--- src/rtl/bka_seq_add.sv ---
// bka_seq_add: byte-serial adder/subtractor. Each operation is processed one
// byte per clock, LSB byte first, through a single 8-bit Brent-Kung prefix
// slice. The byte carry is held in a register between passes.
//
// Ports
//   clk, rst_n          clock, synchronous active-low reset
//   in_valid / in_ready request handshake (accepted only in IDLE)
//   a, b, cin, sub      operands; sub=1 computes a-b (cin ignored)
//   out_valid/out_ready result handshake (held in DONE until taken)
//   sum, cout, ovf      result, carry-out (sub: 1 = no borrow), signed overflow
//   busy                byte passes in progress

// 8-bit Brent-Kung carry slice with carry-in.
// c7 is the carry into bit 7 and co the carry out of bit 7; the top module
// XORs them on the last byte to get signed overflow.
module bka_slice8 (
  input  logic [7:0] x,
  input  logic [7:0] y,
  input  logic       ci,
  output logic [7:0] s,
  output logic       c7,
  output logic       co
);
  logic [7:0] g, p;
  logic [7:0] gp, pp; // group generate/propagate for bits [i:0]
  logic g32, p32, g54, p54, g76, p76, g74, p74;
  logic [8:0] c;

  assign g = x & y;
  assign p = x ^ y;

  // up-sweep
  assign gp[0] = g[0];
  assign pp[0] = p[0];
  assign gp[1] = g[1] | (p[1] & g[0]);
  assign pp[1] = p[1] & p[0];
  assign g32   = g[3] | (p[3] & g[2]);
  assign p32   = p[3] & p[2];
  assign g54   = g[5] | (p[5] & g[4]);
  assign p54   = p[5] & p[4];
  assign g76   = g[7] | (p[7] & g[6]);
  assign p76   = p[7] & p[6];
  assign gp[3] = g32 | (p32 & gp[1]);
  assign pp[3] = p32 & pp[1];
  assign g74   = g76 | (p76 & g54);
  assign p74   = p76 & p54;
  assign gp[7] = g74 | (p74 & gp[3]);
  assign pp[7] = p74 & pp[3];

  // down-sweep fills in the remaining prefixes
  assign gp[5] = g54 | (p54 & gp[3]);
  assign pp[5] = p54 & pp[3];
  assign gp[2] = g[2] | (p[2] & gp[1]);
  assign pp[2] = p[2] & pp[1];
  assign gp[4] = g[4] | (p[4] & gp[3]);
  assign pp[4] = p[4] & pp[3];
  assign gp[6] = g[6] | (p[6] & gp[5]);
  assign pp[6] = p[6] & pp[5];

  // fold the slice carry-in in as a final prefix stage
  assign c[0]   = ci;
  assign c[8:1] = gp | (pp & {8{ci}});

  assign s  = p ^ c[7:0];
  assign c7 = c[7];
  assign co = c[8];
endmodule

module bka_seq_add #(
  parameter int WIDTH = 32
) (
  input  logic             clk,
  input  logic             rst_n,
  input  logic             in_valid,
  output logic             in_ready,
  input  logic [WIDTH-1:0] a,
  input  logic [WIDTH-1:0] b,
  input  logic             cin,
  input  logic             sub,
  output logic             out_valid,
  input  logic             out_ready,
  output logic [WIDTH-1:0] sum,
  output logic             cout,
  output logic             ovf,
  output logic             busy
);
  localparam int NBYTES = WIDTH / 8;
  localparam int KW     = (NBYTES > 1) ? $clog2(NBYTES) : 1;

  generate
    if ((WIDTH < 8) || (WIDTH % 8 != 0)) begin : g_width_chk
      $error("bka_seq_add: WIDTH must be a multiple of 8 and at least 8");
    end
  endgenerate

  typedef enum logic [1:0] {IDLE, BUSY, DONE} state_t;
  state_t state_q, state_d;

  logic [WIDTH-1:0] a_q, b_q, sum_q;
  logic             carry_q, cout_q, ovf_q;
  logic [KW-1:0]    k_q;
  logic [KW+2:0]    base;
  logic [7:0]       sa, sb, ss;
  logic             sc7, sco;
  logic             last;

  assign base = {k_q, 3'b000};
  assign sa   = a_q[base +: 8];
  assign sb   = b_q[base +: 8];
  assign last = (k_q == KW'(NBYTES - 1));

  bka_slice8 u_slice (
    .x  (sa),
    .y  (sb),
    .ci (carry_q),
    .s  (ss),
    .c7 (sc7),
    .co (sco)
  );

  always_ff @(posedge clk) begin
    if (!rst_n) state_q <= IDLE;
    else        state_q <= state_d;
  end

  always_comb begin
    state_d   = state_q;
    in_ready  = 1'b0;
    busy      = 1'b0;
    out_valid = 1'b0;
    case (state_q)
      IDLE: begin
        in_ready = 1'b1;
        if (in_valid) state_d = BUSY;
      end
      BUSY: begin
        busy = 1'b1;
        if (last) state_d = DONE;
      end
      DONE: begin
        out_valid = 1'b1;
        // retirement goes through IDLE, so no accept can share this edge
        if (out_ready) state_d = IDLE;
      end
      default: state_d = IDLE;
    endcase
  end

  always_ff @(posedge clk) begin
    if (!rst_n) begin
      a_q     <= '0;
      b_q     <= '0;
      sum_q   <= '0;
      carry_q <= 1'b0;
      cout_q  <= 1'b0;
      ovf_q   <= 1'b0;
      k_q     <= '0;
    end else begin
      case (state_q)
        IDLE: begin
          if (in_valid) begin
            a_q     <= a;
            // subtract as a + ~b + 1
            b_q     <= sub ? ~b : b;
            carry_q <= sub ? 1'b1 : cin;
            k_q     <= '0;
          end
        end
        BUSY: begin
          sum_q[base +: 8] <= ss;
          carry_q          <= sco;
          k_q              <= k_q + 1'b1;
          if (last) begin
            cout_q <= sco;
            ovf_q  <= sc7 ^ sco;
          end
        end
        default: ;
      endcase
    end
  end

  assign sum  = sum_q;
  assign cout = cout_q;
  assign ovf  = ovf_q;
endmodule

--- config.mk ---
export PLATFORM = ihp-sg13g2
export DESIGN_NAME = bka_seq_add
export DESIGN_NICKNAME = d
export VERILOG_FILES = /design/src/rtl/bka_seq_add.sv
export SDC_FILE = /design/constraint.sdc
export NUM_CORES = 1
export LEC_CHECK = 0
export BUFFER_PORTS_ARGS = -buffer_cell sg13g2_buf_2
export CAP_MARGIN = 20
export CORE_MARGIN = 20
export CORE_UTILIZATION = 56
export CTS_CLUSTER_SIZE = 8
export DETAILED_ROUTE_END_ITERATION = 6
export PLACE_DENSITY = 0.81
export RECOVER_POWER = 50
export SYNTH_ARGS = -nofsm -noshare
export SYNTH_HDL_FRONTEND = slang
export SYNTH_SLANG_ARGS = --single-unit
--- constraint.sdc ---
create_clock -name clk -period 1.8 [get_ports clk]
set_input_delay 0.36 -clock clk [delete_from_list [all_inputs] [get_ports clk]]
set_output_delay 0.36 -clock clk [all_outputs]
set_load 0.03 [all_outputs]
--- ihp-sg13g2_excerpts/config.mk ---
# From ihp-sg13g2/config.mk (excerpt)
# The design's config.mk overrides what is set with ?=.
export DONT_USE_CELLS += \
sg13g2_lgcp_1 \
sg13g2_sighold \
sg13g2_slgcp_1 \
sg13g2_dfrbp_2
export CORE_MARGIN ?= 17.5
export PLACE_DENSITY ?= 0.65
export MIN_ROUTING_LAYER    ?= Metal2
export MAX_ROUTING_LAYER    ?= Metal5
--- ihp-sg13g2_excerpts/tech.lef ---
# From ihp-sg13g2/lef/sg13g2_tech.lef (excerpt)
LAYER Metal1
  TYPE ROUTING ;
  DIRECTION HORIZONTAL ;
  PITCH 0.42 ;
  WIDTH 0.16 ;
END Metal1
LAYER Metal2
  TYPE ROUTING ;
  DIRECTION VERTICAL ;
  PITCH 0.48 ;
  WIDTH 0.20 ;
END Metal2
LAYER Metal3
  TYPE ROUTING ;
  DIRECTION HORIZONTAL ;
  PITCH 0.42 ;
  WIDTH 0.20 ;
END Metal3
LAYER Metal4
  TYPE ROUTING ;
  DIRECTION VERTICAL ;
  PITCH 0.48 ;
  WIDTH 0.20 ;
END Metal4
LAYER Metal5
  TYPE ROUTING ;
  DIRECTION HORIZONTAL ;
  PITCH 0.42 ;
  WIDTH 0.20 ;
END Metal5
# From ihp-sg13g2/lef/sg13g2_stdcell.lef (excerpt)
SITE CoreSite
  CLASS CORE ;
  SIZE 0.48 BY 3.78 ;
END CoreSite
--- ihp-sg13g2_excerpts/setRC.tcl ---
# From ihp-sg13g2/setRC.tcl (excerpt)
# Resistance in kohm and capacitance in pF, per um of wire. Final timing uses extracted values instead.
set_layer_rc -layer Metal2 -resistance 2.53519E-03 -capacitance 1.69121E-04
set_layer_rc -layer Metal3 -resistance 1.54329E-03 -capacitance 1.82832E-04
set_layer_rc -layer Metal4 -resistance 6.31424E-04 -capacitance 1.66454E-04
set_layer_rc -layer Metal5 -resistance 6.84051E-04 -capacitance 8.57431E-05
set_wire_rc -signal -resistance 2.07259E-03 -capacitance 1.73072E-04
set_wire_rc -clock -resistance 2.48603E-03 -capacitance 1.44812E-04
--- ihp-sg13g2_excerpts/cells.lib ---
/* Excerpt of the cell library that the flow read, with its values unchanged. It holds, for a
   selection of cell families, the type with the most total area after synthesis (run 1). It also
   covers part of the worst setup path after synthesis (run 1). Delay tables are given for some arcs
   of that path, cut to the rows and columns near its slews and loads. Where several tables fit an
   arc's edges, the slowest sets its delay; tables that set no delay on this path are left out.
   Everything else is left out. */
/* ihp-sg13g2/lib/sg13g2_stdcell_typ_1p20V_25C.lib */
library (sg13g2_stdcell_typ_1p20V_25C) {
  delay_model : table_lookup;
  capacitive_load_unit (1,pf);
  leakage_power_unit : "1pW";
  time_unit : "1ns";
  voltage_unit : "1V";
  input_threshold_pct_fall : 50;
  input_threshold_pct_rise : 50;
  nom_temperature : 25;
  nom_voltage : 1.2;
  output_threshold_pct_fall : 50;
  output_threshold_pct_rise : 50;
  slew_lower_threshold_pct_fall : 20;
  slew_lower_threshold_pct_rise : 20;
  slew_upper_threshold_pct_fall : 80;
  slew_upper_threshold_pct_rise : 80;
  operating_conditions (sg13g2_stdcell_typ_1p20V_25C) {
    process : 1;
    temperature : 25;
    voltage : 1.2;
  }
  lu_table_template (TIMING_DELAY_7x7ds1) {
    variable_1 : input_net_transition;
    variable_2 : total_output_net_capacitance;
  }
  cell (sg13g2_a21oi_1) {
    area : 9.072;
    cell_leakage_power : 114.477;
    pin (Y) {
      direction : "output";
      function : "!((A1*A2)+B1)";
      max_capacitance : 0.3;
    }
    pin (A1) {
      direction : "input";
      capacitance : 0.00301392;
      rise_capacitance : 0.00298592;
      fall_capacitance : 0.00304192;
    }
    pin (A2) {
      direction : "input";
      capacitance : 0.00304949;
      rise_capacitance : 0.00309582;
      fall_capacitance : 0.00300316;
    }
    pin (B1) {
      direction : "input";
      capacitance : 0.00287829;
      rise_capacitance : 0.0029488;
      fall_capacitance : 0.00280779;
    }
  }
  cell (sg13g2_a21oi_2) {
    area : 14.5152;
    pin (Y) {
      direction : "output";
      function : "!((A1*A2)+B1)";
      max_capacitance : 0.6;
      timing () {
        related_pin : "A2";
        timing_sense : negative_unate;
        timing_type : combinational;
        cell_rise (TIMING_DELAY_7x7ds1) {
          index_1 ("0.0186, 0.0966");
          index_2 ("0.001, 0.0468");
          values ( \
            "0.0509954, 0.185723", \
            "0.0785486, 0.218856" \
          );
        }
      }
    }
    pin (A1) {
      direction : "input";
      capacitance : 0.00581304;
      rise_capacitance : 0.00575811;
      fall_capacitance : 0.00586796;
    }
    pin (A2) {
      direction : "input";
      capacitance : 0.00608028;
      rise_capacitance : 0.00617136;
      fall_capacitance : 0.0059892;
    }
    pin (B1) {
      direction : "input";
      capacitance : 0.00564011;
      rise_capacitance : 0.00578165;
      fall_capacitance : 0.00549856;
    }
  }
  cell (sg13g2_buf_8) {
    area : 23.5872;
    pin (X) {
      direction : "output";
      function : "A";
      max_capacitance : 2.4;
      timing () {
        related_pin : "A";
        timing_sense : positive_unate;
        timing_type : combinational;
        cell_fall (TIMING_DELAY_7x7ds1) {
          index_1 ("0.0186, 0.0966");
          index_2 ("0.001, 0.1872");
          values ( \
            "0.0630408, 0.128584", \
            "0.100198, 0.166951" \
          );
        }
      }
    }
    pin (A) {
      direction : "input";
      capacitance : 0.00856578;
      rise_capacitance : 0.00870885;
      fall_capacitance : 0.00842272;
    }
  }
  cell (sg13g2_dfrbpq_1) {
    area : 48.9888;
    cell_leakage_power : 510.516;
    pin (Q) {
      direction : "output";
      function : "IQ";
      max_capacitance : 0.3;
      timing () {
        related_pin : "CLK";
        timing_sense : non_unate;
        timing_type : rising_edge;
        cell_rise (TIMING_DELAY_7x7ds1) {
          index_1 ("0.0186, 0.0966");
          index_2 ("0.001, 0.0234, 0.039");
          values ( \
            "0.156312, 0.221556, 0.264872", \
            "0.193883, 0.259702, 0.303134" \
          );
        }
      }
    }
    pin (CLK) {
      direction : "input";
      capacitance : 0.00276968;
      rise_capacitance : 0.00296935;
      fall_capacitance : 0.00253673;
    }
    pin (D) {
      direction : "input";
      capacitance : 0.00141962;
      rise_capacitance : 0.00140953;
      fall_capacitance : 0.00142972;
    }
    pin (RESET_B) {
      direction : "input";
      capacitance : 0.00508666;
      rise_capacitance : 0.00509659;
      fall_capacitance : 0.00507838;
    }
    ff (IQ,IQN) {
      clear : "RESET_B'";
      clocked_on : "CLK";
      next_state : "D";
    }
  }
  cell (sg13g2_mux4_1) {
    area : 38.1024;
    cell_leakage_power : 464.975;
    pin (X) {
      direction : "output";
      function : "(A0*(!S0*!S1))+(A1*(S0*!S1))+(A2*(!S0*S1))+(A3*(S0*S1))";
      max_capacitance : 0.3;
      timing () {
        related_pin : "S0";
        timing_sense : negative_unate;
        timing_type : combinational;
        when : "(A2 * !A3 * S1)";
        cell_fall (TIMING_DELAY_7x7ds1) {
          index_1 ("0.0186, 0.0966");
          index_2 ("0.001, 0.0234, 0.039");
          values ( \
            "0.194835, 0.275779, 0.316005", \
            "0.234428, 0.315231, 0.355565" \
          );
        }
      }
    }
    pin (A0) {
      direction : "input";
      capacitance : 0.0027824;
      rise_capacitance : 0.00282588;
      fall_capacitance : 0.00273892;
    }
    pin (A1) {
      direction : "input";
      capacitance : 0.00275974;
      rise_capacitance : 0.00280055;
      fall_capacitance : 0.00271894;
    }
    pin (A2) {
      direction : "input";
      capacitance : 0.00278105;
      rise_capacitance : 0.0028228;
      fall_capacitance : 0.0027393;
    }
    pin (A3) {
      direction : "input";
      capacitance : 0.00284281;
      rise_capacitance : 0.00288339;
      fall_capacitance : 0.00280222;
    }
    pin (S0) {
      direction : "input";
      capacitance : 0.00824878;
      rise_capacitance : 0.00983066;
      fall_capacitance : 0.0066669;
    }
    pin (S1) {
      direction : "input";
      capacitance : 0.00501805;
      rise_capacitance : 0.0050733;
      fall_capacitance : 0.0049628;
    }
  }
  cell (sg13g2_nand4_1) {
    area : 10.8864;
    pin (Y) {
      direction : "output";
      function : "!(A*B*C*D)";
      max_capacitance : 0.3;
      timing () {
        related_pin : "C";
        timing_sense : negative_unate;
        timing_type : combinational;
        cell_fall (TIMING_DELAY_7x7ds1) {
          index_1 ("0.0186, 0.0966, 0.174");
          index_2 ("0.001, 0.0234, 0.039");
          values ( \
            "0.0791897, 0.257114, 0.379621", \
            "0.10484, 0.287102, 0.410026", \
            "0.122763, 0.31317, 0.436788" \
          );
        }
      }
    }
    pin (A) {
      direction : "input";
      capacitance : 0.00287103;
      rise_capacitance : 0.00290247;
      fall_capacitance : 0.00283958;
    }
    pin (B) {
      direction : "input";
      capacitance : 0.00301034;
      rise_capacitance : 0.00310698;
      fall_capacitance : 0.00291369;
    }
    pin (C) {
      direction : "input";
      capacitance : 0.00302907;
      rise_capacitance : 0.00313842;
      fall_capacitance : 0.00291972;
    }
    pin (D) {
      direction : "input";
      capacitance : 0.00299934;
      rise_capacitance : 0.00312127;
      fall_capacitance : 0.00287742;
    }
  }
  cell (sg13g2_nor3_2) {
    area : 16.3296;
    pin (Y) {
      direction : "output";
      function : "!(A+B+C)";
      max_capacitance : 0.6;
      timing () {
        related_pin : "B";
        timing_sense : negative_unate;
        timing_type : combinational;
        cell_fall (TIMING_DELAY_7x7ds1) {
          index_1 ("0.0966, 0.174");
          index_2 ("0.001, 0.0468, 0.078");
          values ( \
            "0.0530125, 0.125909, 0.163097", \
            "0.0680966, 0.161696, 0.204908" \
          );
        }
      }
    }
    pin (A) {
      direction : "input";
      capacitance : 0.00575969;
      rise_capacitance : 0.00569391;
      fall_capacitance : 0.00582547;
    }
    pin (B) {
      direction : "input";
      capacitance : 0.0057518;
      rise_capacitance : 0.00575015;
      fall_capacitance : 0.00575344;
    }
    pin (C) {
      direction : "input";
      capacitance : 0.00557185;
      rise_capacitance : 0.00574315;
      fall_capacitance : 0.00540054;
    }
  }
  cell (sg13g2_or3_2) {
    area : 14.5152;
    pin (X) {
      direction : "output";
      function : "(A+B+C)";
      max_capacitance : 0.6;
      timing () {
        related_pin : "A";
        timing_sense : positive_unate;
        timing_type : combinational;
        cell_rise (TIMING_DELAY_7x7ds1) {
          index_1 ("0.0186, 0.0966, 0.174");
          index_2 ("0.001, 0.0468, 0.078");
          values ( \
            "0.0744687, 0.148126, 0.192053", \
            "0.118245, 0.192609, 0.236409", \
            "0.149609, 0.226001, 0.269674" \
          );
        }
      }
    }
    pin (A) {
      direction : "input";
      capacitance : 0.00258569;
      rise_capacitance : 0.00259398;
      fall_capacitance : 0.00257739;
    }
    pin (B) {
      direction : "input";
      capacitance : 0.00252154;
      rise_capacitance : 0.00255633;
      fall_capacitance : 0.00248675;
    }
    pin (C) {
      direction : "input";
      capacitance : 0.00239671;
      rise_capacitance : 0.002495;
      fall_capacitance : 0.00229842;
    }
  }
}
[After elaboration in Yosys (flattened, before gate mapping)]
Cells that the tools add are included.
Word-level totals
  RAM bits: 0
  flip-flop bits (word level): 103
  output and inout port bits: 37
  ROM bits: 0
  word-level logic and storage cells: 80
  memories: 0
  input bits: 70
  bits in latches: 0
Cells by class
  $mul: 0
  order comparisons: 0
  shifts and indexed selects: 4
  $add $sub $neg: 2
  divide/modulo/power cells: 0
  bitwise operators: 40
  equal/unequal tests: 6
  reductions and logical operators: 6
  multiplexer cells: 14
Operator list (number)
  32-bit by 6-bit variable part select with 8-bit output: 2
  32-bit bitwise mux: 1
  32-bit 2-to-1 mux: 1
  32-bit inverter: 1
  8-bit by 7-bit variable shift with 32-bit output (first input constant): 1
  8-bit by 7-bit variable part select with 32-bit output: 1
  1-bit AND: 22
  8-bit AND: 2
  8-bit bitwise XOR: 2
  1-bit bitwise OR: 11
  2-bit 2-to-1 mux: 4
  8-bit bitwise OR: 1
  5-bit negation with 7-bit output: 1
  2-bit != test (second input constant): 3
  2-bit one-hot mux with 3 select lines: 1
  2-bit AND reduction: 3
  1-bit 2-to-1 mux: 5
  2-bit == test (second input constant): 2
  2-bit one-hot mux with 2 select lines: 1
  3-bit AND reduction: 1
  2-bit by 1-bit adder with 2-bit output (second input constant): 1
  2-bit by 1-bit == test with 1-bit output (second input constant): 1
  2-bit zero test: 1
  1-bit one-hot mux with 2 select lines: 1
  2 further kinds: 2

[Longest topological paths before layout]
Gate-level depths: netlist (run 1).
  word-level depth: 14
  gate-level depth with buffers: 11
  mapped depth without buffers: 8

[Hierarchy]
A second synthesis (run 1) with hierarchy kept.
Unflattened totals
  cell total of the unflattened synthesis: 605
  area, all modules: 11056.8 µm²
Modules (own cells, without submodules)
  bka_seq_add: area an instance 10293.0 µm², seq. area each 5045.8 µm², cells each 535, instances 1
  bka_slice8: area an instance 763.9 µm², seq. area each 0.0 µm², cells each 70, instances 1

[Worst setup path after synthesis (run 1)]
OpenSTA, ideal clock, no wires.
  path kind: register to register
  start: register k_q[1]
  end: register ovf_q (netlist: ovf)
  clock period less this slack: 1.551 ns
  slack: 0.249 ns
  required time: 1.673 ns
  stages on the path, launching flop included: 11
  setup time: 0.127 ns
  buffers on the path: 2
  data arrival time: 1.424 ns
  path through: dfrbpq_1 buf_16 mux4_1 a21oi_2 or3_2 nand4_1 a221oi_1 nor3_2 buf_8 mux2_1 a21oi_2
Between the ends
  cells in the longest elaborated chain, start to end: 12
  elaborated cells on any way between the ends: 36
  classes of those cells: eq/ne: 1; shift: 2; bitwise: 32; reduce/logical: 1
Ends and longest elaborated chain
  start, declared: RTL line 101  | logic [KW-1:0] k_q;
  start signal, assigned: RTL line 172  | k_q <= k_q + 1'b1;
  32-bit by 6-bit variable part select with 8-bit output, on equally long branches: RTL line 108, 109
  8-bit bitwise XOR / 8-bit AND (equally long branches): RTL line 30, 29
  1-bit AND: RTL line 35  | assign gp[1] = g[1] | (p[1] & g[0]);
  1-bit bitwise OR: RTL line 35
  1-bit AND: RTL line 43  | assign gp[3] = g32 | (p32 & gp[1]);
  1-bit bitwise OR: RTL line 43
  1-bit AND: RTL line 51  | assign gp[5] = g54 | (p54 & gp[3]);
  1-bit bitwise OR: RTL line 51
  1-bit AND: RTL line 57  | assign gp[6] = g[6] | (p[6] & gp[5]);
  1-bit bitwise OR: RTL line 57
  8-bit bitwise OR: RTL line 62  | assign c[8:1] = gp | (pp & {8{ci}});
  1-bit bitwise XOR: RTL line 175  | ovf_q <= sc7 ^ sco;
  end signal, assigned: RTL line 175
  end, declared: RTL line 100  | logic carry_q, cout_q, ovf_q;
Parallel ways exist; a longest one is shown, timed or not.
A chain may end at the register's enable or synchronous reset.

[Worst setup path in the final report (run 1)]
  start: register k_q[0]
  end: register sum_q[7] (netlist: sum[7])
Between the ends
  cells in the longest elaborated chain, start to end: 14
  elaborated cells on any way between the ends: 35
  classes of those cells: add/sub: 1; shift: 4; mux: 1; bitwise: 29
Ends and longest elaborated chain
  32-bit by 6-bit variable part select with 8-bit output, on equally long branches: RTL line 108, 109
  8-bit bitwise XOR / 8-bit AND (equally long branches): RTL line 30, 29
  1-bit AND: RTL line 35
  1-bit bitwise OR: RTL line 35
  1-bit AND: RTL line 43
  1-bit bitwise OR: RTL line 43
  1-bit AND: RTL line 51
  1-bit bitwise OR: RTL line 51
  1-bit AND: RTL line 57
  1-bit bitwise OR: RTL line 57
  8-bit bitwise OR: RTL line 62
  8-bit bitwise XOR: RTL line 64  | assign s = p ^ c[7:0];
  8-bit by 7-bit variable part select with 32-bit output: RTL line 170  | sum_q[base +: 8] <= ss;
  32-bit bitwise mux (*): RTL line 170
  end signal, assigned by index: RTL line 170
  end, declared: RTL line 99  | logic [WIDTH-1:0] a_q, b_q, sum_q;
Every way passes the cells marked *; elsewhere a longest branch is shown, timed or not.

[The excerpt's cells in the synthesized netlist (run 1)]
Instances and area
  dfrbpq_1: number 103, area 5045.8 µm²
  a21oi_1: number 87, area 789.3 µm²
  mux4_1: number 16, area 609.6 µm²
  buf_8: number 2, area 47.2 µm²
  nand4_1: number 4, area 43.5 µm²
  a21oi_2: number 2, area 29.0 µm²
  nor3_2: number 1, area 16.3 µm²
  or3_2: number 1, area 14.5 µm²
  other types (25): number 368, area 3394.6 µm²
  total: number 584, area 9989.9 µm²

[Cell delays on the worst setup path before layout (run 1)]
OpenSTA, ideal clock, no wires.
Launch
  path kind: register to register
  launch clock arrival: 0.0000 ns
Arc by arc
  dfrbpq_1: arc CLK -> Q, edges rise -> rise, input slew 0.0000 ns, output load 0.0173 pF, arc delay 0.1948 ns
  buf_16: arc A -> X, edges rise -> rise, input slew 0.0798 ns, output load 0.0632 pF, arc delay 0.0980 ns
  mux4_1: arc S0 -> X, edges rise -> fall, input slew 0.0322 ns, output load 0.0165 pF, arc delay 0.2578 ns
  a21oi_2: arc A2 -> Y, edges fall -> rise, input slew 0.0798 ns, output load 0.0056 pF, arc delay 0.0866 ns
  or3_2: arc A -> X, edges rise -> rise, input slew 0.0556 ns, output load 0.0088 pF, arc delay 0.1079 ns
  nand4_1: arc C -> Y, edges rise -> fall, input slew 0.0346 ns, output load 0.0087 pF, arc delay 0.1458 ns
  a221oi_1: arc B1 -> Y, edges fall -> rise, input slew 0.1387 ns, output load 0.0058 pF, arc delay 0.1767 ns
  nor3_2: arc B -> Y, edges rise -> fall, input slew 0.1433 ns, output load 0.0109 pF, arc delay 0.0805 ns
  buf_8: arc A -> X, edges fall -> fall, input slew 0.0521 ns, output load 0.0306 pF, arc delay 0.0895 ns
  mux2_1: arc S -> X, edges fall -> rise, input slew 0.0281 ns, output load 0.0062 pF, arc delay 0.1356 ns
  a21oi_2: arc A2 -> Y, edges rise -> fall, input slew 0.0438 ns, output load 0.0014 pF, arc delay 0.0507 ns
End of the path
  data arrival time: 1.4239 ns
  required time: 1.6728 ns
  slack: 0.2489 ns

==> out/metrics.cfg, run 1 <==
[final_layout]
syn_to_final_growth_pct = 21.81
diodes = 0
utilization = 0.7121
drive_gt1_frac = 0.1217
nets = 909
fin_cells = 846

[worst_setup_path]
path_max_fanout = 5
critPathKind = reg2reg
arrival_ps = 1940
start_kind = register
r2r-end = sum[7]$_SDFFE_PN0P_
endpoint_kind = register
r2r_start = k_q[0]$_SDFFE_PN0P_
ff2ff_path_depth = 10
cp.required_ps = 2020
r2r_slack_ps = 80

[min_path]
hold_path_startpoint = a[9]
hold_end = a_q[9]$_SDFFE_PN0P_
hold_path_depth = 3
hold_path.class = in2reg

[drt]
drt-pass1-iter-count = 5
via_per_inst = 5.566
antenna_left = 0
drt_wl_total_mm = 19.49
via_count = 4709
drc = 0
dr_wl_metal4_um = 741
wl_metal2_mm = 10.62
wl_metal3_mm = 8.123
wire_per_inst_um = 23.04
first_iter_violations = 204

[global_routing]
grt_overflow = 0
grt_max_degree = 17
grt_pass1_wl_mm = 30.80
antenna_found_initial = 0
grtUsageTotal = 0.08808
grt_pass1_vias = 4778

[placement]
io_buffers = 106
pre_cts_slack_ps = -48.39
dp_cells = 813
place_congestion = 0.5510
place_hpwl_mm = 16.21

[synthesis]
ys_dominant_reg_cell = dfrbpq_1
ys_seq_area_frac = 0.5051
yosys_warnings = 1
syn_inst = 584
synth_top_area_share = 0.5051
yosys_register_bits = 103
synthesis.area_mm2 = 0.009990
synth_top_area_cell = dfrbpq_1
synth.area.top_cells = dfrbpq_1 51%, a21oi_1 7.9%, mux4_1 6.1%
synth.avg_cell_area_um2 = 17.11
synth.distinct_cells = 33

[floorplanning]
core_area_mm2 = 0.01709
dieWidth_um = 173.6
start_util = 0.5846
taps = 0
io-pin-count = 107
die_y_um = 173.6
rows = 34
dieArea_mm2 = 0.03012

[power_and_ir_drop]
p_per_area_mw_per_mm2 = 413.5
p_sw_uw = 901.4
comb_power_share = 0.103
power.share.sequential = 0.650
clockPowerShare = 0.247
p_int_uw = 4130
switching_share = 0.1791
vdd_drop_max_v = 0.004820
p_leak_uw = 0.3654

[run_status]
status = complete, but fails checks
violations = max-fanout violations

[clock_network]
cts_max_level = 4
cts_tree = built
cts_made_buffers = 17
clock_sinks = 103
clk_latency_ps = 340
postCtsHoldBufs = 0
clkSlewWorstSetupHoldPaths_ps = 40
cts_root_buf = buf_4
cts_buffer_depth = 2

[timing]
max-slew-margin-rel = 0.8813
min_period_ps = 1719
holdWs_ps = 192.6
min_period_over_period = 0.9550
worst_slew_pin_slew_ps = 297.8
setup_slack_ps = 81.00
setup_viol_count_final = 0
finalHoldViolCount = 0
drv_slew = 0
fmax_ghz = 0.5817
fin_skew_ps = 5.862
drv_fanout = 1
tns_ps = 0

[job]
cap_violations = 0

==> per-stage QoR <==
stage / total power, uW / instance area, um2
after floorplan: 3651 / 10730
after global placement: 3795 / 11730
after detailed placement: 3818 / 11730
after CTS: 5055 / 12190
after global routing: 5199 / 12170
final: 5032 / 12170
==> logic make-up (layout without fill, tap and decap cells) <==
kind of cell / count (synthesis) / after routing / synth area share
muxes: 18 / 18 / 0.06466
and+or+nand+nor: 250 / 250 / 0.2031
xor gates and xnor gates: 47 / 47 / 0.06829
DFF: 103 / 103 / 0.5051
buffers and inverters: 52 / 212 / 0.05213
AOI/OAI and AO/OA: 113 / 113 / 0.1061
other: 1 / 103 / 0.0007265
==> synthesized netlist by cell type (all sizes together) (2+ instances only) <==
library cell  instances
or2                   4
a221oi                2
o21ai                17
mux2                  2
nor2                 79
nor3                  7
nor2b                 2
xnor2                41
buf                  49
xor2                  6
nand4                 4
nand3                52
inv                   3
nand2b                8
nand2                81
a21oi                89
mux4                 16
or3                   4
and3                  2
and2                  5
a22oi                 4
dfrbpq              103
==> cell usage in the layout (no fill, tap or decap), drive strengths merged <==
| cell | count |
|---|---|
| or4 | 1 |
| nand4 | 4 |
| a221oi | 2 |
| nand2b | 8 |
| nand3 | 52 |
| nor2 | 79 |
| mux4 | 16 |
| nor2b | 2 |
| o21ai | 17 |
| xnor2 | 41 |
| a21o | 1 |
| tiehi | 103 |
| and2 | 5 |
| mux2 | 2 |
| nand2 | 81 |
| xor2 | 6 |
| buf | 200 |
| a22oi | 4 |
| inv | 12 |
| nand3b | 1 |
| and3 | 2 |
| dfrbpq | 103 |
| nor3 | 7 |
| or3 | 4 |
| a21oi | 89 |
| or2 | 4 |
==> timing repair <==
item | CTS | global route
cloned | 0 | 0
pin swaps | 2 | 2
setup endpoints to repair | 3 | 5
resized for setup | 2 | 1
setup buffers | 3 | 4
hold endpoints to repair | 0 | 0
==> flip-flops by register name, summed over array words and instances, names as in the netlist <==
name / cells
cout: 1
ovf: 1
a_q: 32
state_q: 2
b_q: 32
k_q: 2
sum: 32
carry_q: 1
==> worst max path at each step <==
stage | endpoint | depth (start not counted) | from | slack, ps
6_report | sum[7]$_SDFFE_PN0P_ | 10 | k_q[0]$_SDFFE_PN0P_ | 80
4_1_cts | sum[7]$_SDFFE_PN0P_ | 10 | k_q[0]$_SDFFE_PN0P_ | 50
3_5_place_dp | sum[7]$_SDFFE_PN0P_ | 9 | k_q[1]$_SDFFE_PN0P_ | -50
2_1_floorplan | ovf$_SDFFE_PN0P_ | 10 | k_q[1]$_SDFFE_PN0P_ | 250
3_3_place_gp | sum[7]$_SDFFE_PN0P_ | 9 | k_q[1]$_SDFFE_PN0P_ | 50
5_1_grt | sum[31]$_SDFFE_PN0P_ | 10 | k_q[0]$_SDFFE_PN0P_ | -8
==> per-layer routing <==
layer   GRT usage  part of all wire  vias to the layer above
Metal5          0                 0                        -
Metal4  0.0007462             0.038                        0
Metal3     0.1308              0.42                      119
Metal2     0.2332              0.55                     2091
Metal1          -                 -                     2499
==> power groups by stage <==
stage	combinational (uW)	sequential (uW)	clock, uW
final	518	3270	1240
after global routing	573	3280	1350
after CTS	513	3270	1270
after detailed placement	510	3310	0
after global placement	491	3300	0
after floorplan	355	3300	0
==> cell type report <==
cell class | count | area, um2
Fill cell | 828 | 4919
Timing Repair Buffer | 183 | 1501
Sequential cell | 103 | 5048
Multi-Input combinational cell | 428 | 4416
Clock buffer | 17 | 391.9
Clock inverter | 9 | 48.99
Tie cell | 103 | 747.5
Inverter | 3 | 16.33
==> critical path, cell delays in order, from the launching register on <==
cell      delay, ps
dfrbpq_1        240
buf_8           120
mux4_1          260
nor2_1           80
or3_2           110
nand4_1         170
a221oi_1        220
nor3_2           90
buf_2           110
or3_1           160
nand3_1          40
No activity file was read; power rests on OpenSTA's default activity.
==> run 2, diff against run 1 <==
--- a/config.mk
+++ b/config.mk
@@ -8,11 +8,12 @@
 export BUFFER_PORTS_ARGS = -buffer_cell sg13g2_buf_2
 export CAP_MARGIN = 20
 export CORE_MARGIN = 20
-export CORE_UTILIZATION = 56
+export CORE_UTILIZATION = 57
 export CTS_CLUSTER_SIZE = 8
 export DETAILED_ROUTE_END_ITERATION = 6
-export PLACE_DENSITY = 0.81
+export PLACE_DENSITY = 0.83
 export RECOVER_POWER = 50
+export REMOVE_ABC_BUFFERS = 1
 export SYNTH_ARGS = -nofsm -noshare
 export SYNTH_HDL_FRONTEND = slang
 export SYNTH_SLANG_ARGS = --single-unit
==> run 2 against run 1 <==
Net effect:
- design area grew 0.28%
- clock skew shrank 2.8 ps
- power grew 0.29%
- final cell count grew 0.24%
- hold slack gained 1.0 ps
- sequential share of layout area shrank 0.12 points
- the run still ends with max-fanout violations unresolved
- combinational power grew 4%
==> out/metrics.cfg, run 2 (synthesized netlist as in run 1, its figures left out) <==
[global_routing]
antenna_found_initial = 0  ; unchanged
grt_pass1_vias = 4857  ; +1.7%
grt_overflow = 0  ; unchanged
grt_max_degree = 17  ; unchanged
grtUsageTotal = 0.09357  ; +0.005483
grt_pass1_wl_mm = 31.44  ; +2.1%

[timing]
worst_slew_pin_slew_ps = 481.2  ; +183.4 ps
setup_viol_count_final = 0  ; unchanged
min_period_ps = 1790  ; +70.54 ps
finalHoldViolCount = 0  ; unchanged
drv_fanout = 1  ; unchanged
fin_skew_ps = 3.013  ; -2.849 ps
drv_slew = 0  ; unchanged
setup_slack_ps = 10.46  ; -70.54 ps
rsz0062_at_grt = true
tns_ps = 0  ; unchanged
max-slew-margin-rel = 0.8081  ; -0.07316
min_period_over_period = 0.9942  ; +0.03919
fmax_ghz = 0.5588  ; -3.9%

[run_status]
violations = max-fanout violations
status = complete, but fails checks

[min_path]
hold_path_depth = 3  ; unchanged
hold_path.class = in2reg
hold_path_startpoint = a[4]
hold_end = a_q[4]$_SDFFE_PN0P_

[final_layout]
final_common_cell = tiehi
syn_to_final_growth_pct = 22.16
diodes = 0  ; unchanged
nets = 911  ; +0.22%
drive_gt1_frac = 0.1274  ; +0.005609
fin_cells = 848  ; +0.24%
utilization = 0.7194  ; +0.007211
fillers = 820  ; -0.97%
final_cell_mix = 103 x tiehi, 102 x dfrbpq_1, 101 x buf_1
stdcell_area_mm2 = 0.01220  ; +0.28%

[floorplanning]
taps = 0  ; unchanged
start_util = 0.5889  ; +0.004252
die_y_um = 172.4  ; -0.68%
dieWidth_um = 172.4  ; -0.68%
core_area_mm2 = 0.01696  ; -0.72%
rows = 34  ; unchanged
io-pin-count = 107  ; unchanged
dieArea_mm2 = 0.02972  ; -1.4%

[clock_network]
cts_tree = built
clock_sinks = 103  ; unchanged
clkSlewWorstSetupHoldPaths_ps = 40  ; about the same
clk_latency_ps = 340  ; about the same
cts_made_buffers = 17  ; unchanged
cts_buffer_depth = 2  ; unchanged
cts_max_level = 4  ; unchanged
cts_root_buf = buf_4

[worst_setup_path]
arrival_ps = 2000  ; +60 ps
r2r_start = k_q[1]$_SDFFE_PN0P_
r2r-end = sum[15]$_SDFFE_PN0P_
start_kind = register
worst_path_most_repeated_cell = buf_2
endpoint_kind = register
path_max_fanout = 8  ; +3
cp_cell_sequence = buf_8, buf_1, mux4_1, buf_2, a22oi_1, nand4_1, buf_2, a221oi_1, nor3_2, buf_2, or3_1, nand3_1
critPathKind = reg2reg
r2r_slack_ps = 10  ; -70 ps
cpLargestDelayFamily = buffers and inverters
path_buf_inv = 5  ; +3
slowest_delay_ps = 210  ; -50 ps
ff2ff_path_depth = 12  ; +2
cp.required_ps = 2010  ; about the same
slowest_stage = dfrbpq_2

[drt]
wire_per_inst_um = 23.93  ; +3.9%
via_per_inst = 5.657  ; +1.6%
drt_wl_total_mm = 20.29  ; +4.1%
wl_metal3_mm = 8.245  ; +1.5%
antenna_left = 0  ; unchanged
drt-pass1-iter-count = 4  ; -1
wl_metal2_mm = 11.28  ; +6.2%
dr_wl_metal4_um = 763  ; +3.0%
via_count = 4797  ; +1.9%
drc = 0  ; unchanged
first_iter_violations = 273  ; +34%

[job]
cap_violations = 0  ; unchanged

[power_and_ir_drop]
vdd_drop_max_v = 0.009119  ; +89%
p_leak_uw = 0.3564  ; -2.5%
p_per_area_mw_per_mm2 = 413.5  ; about the same

[placement]
place_hpwl_mm = 16.44  ; +1.4%
io_buffers = 106  ; unchanged
place_area_mm2 = 0.01171  ; -0.14%
pre_cts_slack_ps = -73.75  ; -25.36 ps
dp_cells = 809  ; -0.49%
place_congestion = 0.5290  ; -4.0%

run 2: changes by cell type in the layout (fill, tap and decap cells not counted):
cell	delta
buf_1	-3
buf_2	+3
buf_4	+2
run 2: layer usage:
metal	part of all wire	vias up	GRT usage
Metal3	0.41	142	0.1347
Metal2	0.56	2149	0.2502
Metal1	-	2506	-
Metal4	0.038	0	0.003264
Metal5	0	-	0
run 2: worst min-delay path: cells and delay by family:
family	cells	cell delay (ps)
simple gates	1	30
compound gates	1	50
buf+inv	1	60
run 2: power breakdown:
part / total [uW] / switching (uW) / internal (uW)
logic: 538 / 315 / 223
registers: 3270 / 45.0 / 3230
clock network: 1240 / 552 / 686
run 2: worst max-delay path by stage:
stage	start	depth (start not counted)	slack, ps	endpoint
2_1_floorplan	state_q[0]$_SDFFE_PN0P_	5	-1370	b_q[0]$_SDFFE_PN0P_
3_3_place_gp	k_q[1]$_SDFFE_PN0P_	10	70	sum[7]$_SDFFE_PN0P_
3_5_place_dp	k_q[1]$_SDFFE_PN0P_	10	-70	sum[7]$_SDFFE_PN0P_
4_1_cts	k_q[1]$_SDFFE_PN0P_	11	20	sum[15]$_SDFFE_PN0P_
5_1_grt	k_q[1]$_SDFFE_PN0P_	12	-50	cout$_SDFFE_PN0P_
6_report	k_q[1]$_SDFFE_PN0P_	12	10	sum[15]$_SDFFE_PN0P_
run 2: per-stage QoR:
step,power (uW),hold WS (ps)
floorplan,3615,277.4
global placement,3798,277.8
detailed placement,3825,282.8
CTS,5056,179.5
global route,5209,173.7
finish,5047,193.7
run 2: cell type report:
class                   instances  area, um2  share of cell area
clock buffers                  17      391.9             0.03211
clock inverters                 9      48.99            0.004014
inverters                       3      16.33            0.001338
multi-input cells             428       4416              0.3619
flip-flops and latches        103       5048              0.4136
tie cells                     103      747.5             0.06125
repair buffers                185       1535              0.1258
run 2: repair_timing:
item,4_1_cts,5_1_grt
setup buffers,4,9
resized for setup,2,3
hold buffers,0,0
pin swaps,1,10
endpoints found under the setup margin,7,10
==> run 3, diff against run 2 <==
--- a/config.mk
+++ b/config.mk
@@ -7,7 +7,6 @@
 export LEC_CHECK = 0
 export BUFFER_PORTS_ARGS = -buffer_cell sg13g2_buf_2
 export CAP_MARGIN = 20
-export CORE_MARGIN = 20
 export CORE_UTILIZATION = 57
 export CTS_CLUSTER_SIZE = 8
 export DETAILED_ROUTE_END_ITERATION = 6
==> run 3 against run 2 <==
Net effect:
- the run still ends with max-fanout violations unresolved
- flip-flop and latch count unchanged
- hold slack worse by 4.2 ps
- routed wire length down 3.6%
- largest cell class unchanged
- largest power group unchanged
- highest routed layer unchanged
==> out/metrics.cfg, run 3 (synthesized netlist as in run 1, its figures left out) <==
[global_routing]
grt_max_degree = 17  ; unchanged
grt_overflow = 0  ; unchanged
grt_pass1_vias = 4845  ; -0.25%
antenna_found_initial = 0  ; unchanged
grtUsageTotal = 0.09674  ; +0.003177
grt_pass1_wl_mm = 31.10  ; -1.1%

[final_layout]
diodes = 0  ; unchanged
fillers = 783  ; -4.5%
fin_cells = 850  ; +0.24%
drive_gt1_frac = 0.1671  ; +0.03970
final_cell_mix = 112 x buf_2, 103 x tiehi, 101 x dfrbpq_1
stdcell_area_mm2 = 0.01230  ; +0.82%
syn_to_final_growth_pct = 23.16
final_common_cell = buf_2
nets = 913  ; +0.22%
utilization = 0.7252  ; +0.005883

[timing]
fmax_ghz = 0.5834  ; +4.4%
finalHoldViolCount = 0  ; unchanged
min_period_over_period = 0.9523  ; -0.04187
min_period_ps = 1714  ; -75.37 ps
worst_slew_pin_slew_ps = 307.1  ; -174.1 ps
setup_viol_count_final = 0  ; unchanged
drv_slew = 0  ; unchanged
max-slew-margin-rel = 0.8775  ; +0.06944
setup_slack_ps = 85.83  ; +75.37 ps
drv_fanout = 1  ; unchanged
fin_skew_ps = 5.020  ; +2.007 ps
holdWs_ps = 189.4  ; -4.213 ps

[drt]
antenna_left = 0  ; unchanged
drt_wl_total_mm = 19.57  ; -3.6%
drt-pass1-iter-count = 5  ; +1
wire_per_inst_um = 23.02  ; -3.8%
via_per_inst = 5.551  ; -1.9%
first_iter_violations = 323  ; +18%
via_count = 4718  ; -1.6%
drc = 0  ; unchanged

[run_status]
violations = max-fanout violations
status = complete, but fails checks

[power_and_ir_drop]
p_leak_uw = 0.3587  ; +0.64%
power.share.sequential = 0.648  ; about the same
vdd_drop_max_v = 0.004961  ; -46%
p_int_uw = 4141  ; +0.17%
clockPowerShare = 0.245  ; about the same
p_per_area_mw_per_mm2 = 409.9  ; -0.87%
comb_power_share = 0.106  ; about the same
p_sw_uw = 901.8  ; -1.1%
switching_share = 0.1788  ; -0.001921

[floorplanning]
dieArea_mm2 = 0.02802  ; -5.7%
rows = 34  ; unchanged
io-pin-count = 107  ; unchanged
taps = 0  ; unchanged
die_y_um = 167.4  ; -2.9%
dieWidth_um = 167.4  ; -2.9%
core_area_mm2 = 0.01696  ; unchanged
start_util = 0.5889  ; unchanged

[placement]
place_hpwl_mm = 16.08  ; -2.2%
pre_cts_slack_ps = -50.54  ; +23.21 ps
place_area_mm2 = 0.01177  ; +0.48%
place_congestion = 0.5052  ; -4.5%
dp_cells = 818  ; +1.1%
io_buffers = 106  ; unchanged

[worst_setup_path]
path_max_fanout = 5  ; -3
cp-startpoint = k_q[0]$_SDFFE_PN0P_
slowest_stage = mux4_1
cpLargestDelayFamily = compound AO/OA/AOI/OAI gates
path_buf_inv = 2  ; -3
start_kind = register
cp_cell_sequence = mux4_1, buf_1, a22oi_1, nand4_1, buf_1, a22oi_1, o21ai_1, a21o_2, o21ai_1
endpoint_kind = register
cp.required_ps = 2000  ; about the same
arrival_ps = 1920  ; -80 ps
r2r_start = k_q[0]$_SDFFE_PN0P_
critPathKind = reg2reg
slowest_delay_ps = 310  ; +100 ps

[job]
cap_violations = 0  ; unchanged

[clock_network]
clkSlewWorstSetupHoldPaths_ps = 40  ; about the same
cts_tree = built
postCtsHoldBufs = 0  ; unchanged
cts_made_buffers = 17  ; unchanged
cts_max_level = 4  ; unchanged
clock_sinks = 103  ; unchanged
clk_latency_ps = 340  ; about the same
cts_root_buf = buf_4
cts_buffer_depth = 2  ; unchanged

[min_path]
hold_path.class = in2reg
hold_path_startpoint = a[4]

[run 3: power groups by stage]
stage / Combinational [uW] / Clock [uW] / Sequential (uW)
final: 536 / 1240 / 3270
after detailed placement: 519 / 0 / 3300
after global routing: 596 / 1350 / 3280
after CTS: 523 / 1260 / 3270
after global placement: 499 / 0 / 3300
after floorplan: 308 / 0 / 3310
[run 3: per-layer routing]
layer / part of all wire / wire (um) / GRT usage / vias to the layer above
Metal5: 0 / 0 / 0 / -
Metal4: 0.033 / 655 / 0.001463 / 0
Metal1: - / - / - / 2504
Metal2: 0.56 / 10940 / 0.2593 / 2095
Metal3: 0.41 / 7975 / 0.1405 / 119
[run 3: area by class of cell]
class / count / area [um2] / share of cell area
sequential: 103 / 5049 / 0.4104
clock buffer: 17 / 391.9 / 0.03185
timing repair buffer: 187 / 1633 / 0.1327
inverter: 3 / 16.33 / 0.001327
tie: 103 / 747.5 / 0.06076
clock inverter: 9 / 48.99 / 0.003982
multi-input combinational: 428 / 4416 / 0.3589
[run 3: metrics by stage]
stage	power (uW)	TNS, ps
after CTS	5054	0
after global placement	3803	0
final	5043	0
after global routing	5223	-18.06
after floorplan	3615	-88080
after detailed placement	3824	-99.61
[run 3: worst reg2reg max path, stage delays in order, from the launching register on]
cell and delay (ps):
dfrbpq_2 260, mux4_1 310, buf_1 100, a22oi_1 120, nand4_1 170, buf_1 110, a22oi_1 130, o21ai_1 100
a21o_2 160, o21ai_1 120
[run 3: worst paths after layout]
kind                                              to  slack, ps  cells after the start
worst max-delay path            sum[30]$_SDFFE_PN0P_         90                      9
worst min register to register   sum[6]$_SDFFE_PN0P_        290                      2
worst max register to register  sum[30]$_SDFFE_PN0P_         90                      9
worst min-delay path             a_q[4]$_SDFFE_PN0P_        190                      3
[run 3: timing repair]
item / CTS / global route
setup buffers: 1 / 5
pin swaps: 1 / 6
endpoints found under the setup margin: 3 / 15
hold endpoints to repair: 0 / 0
gates resized for setup: 1 / 6
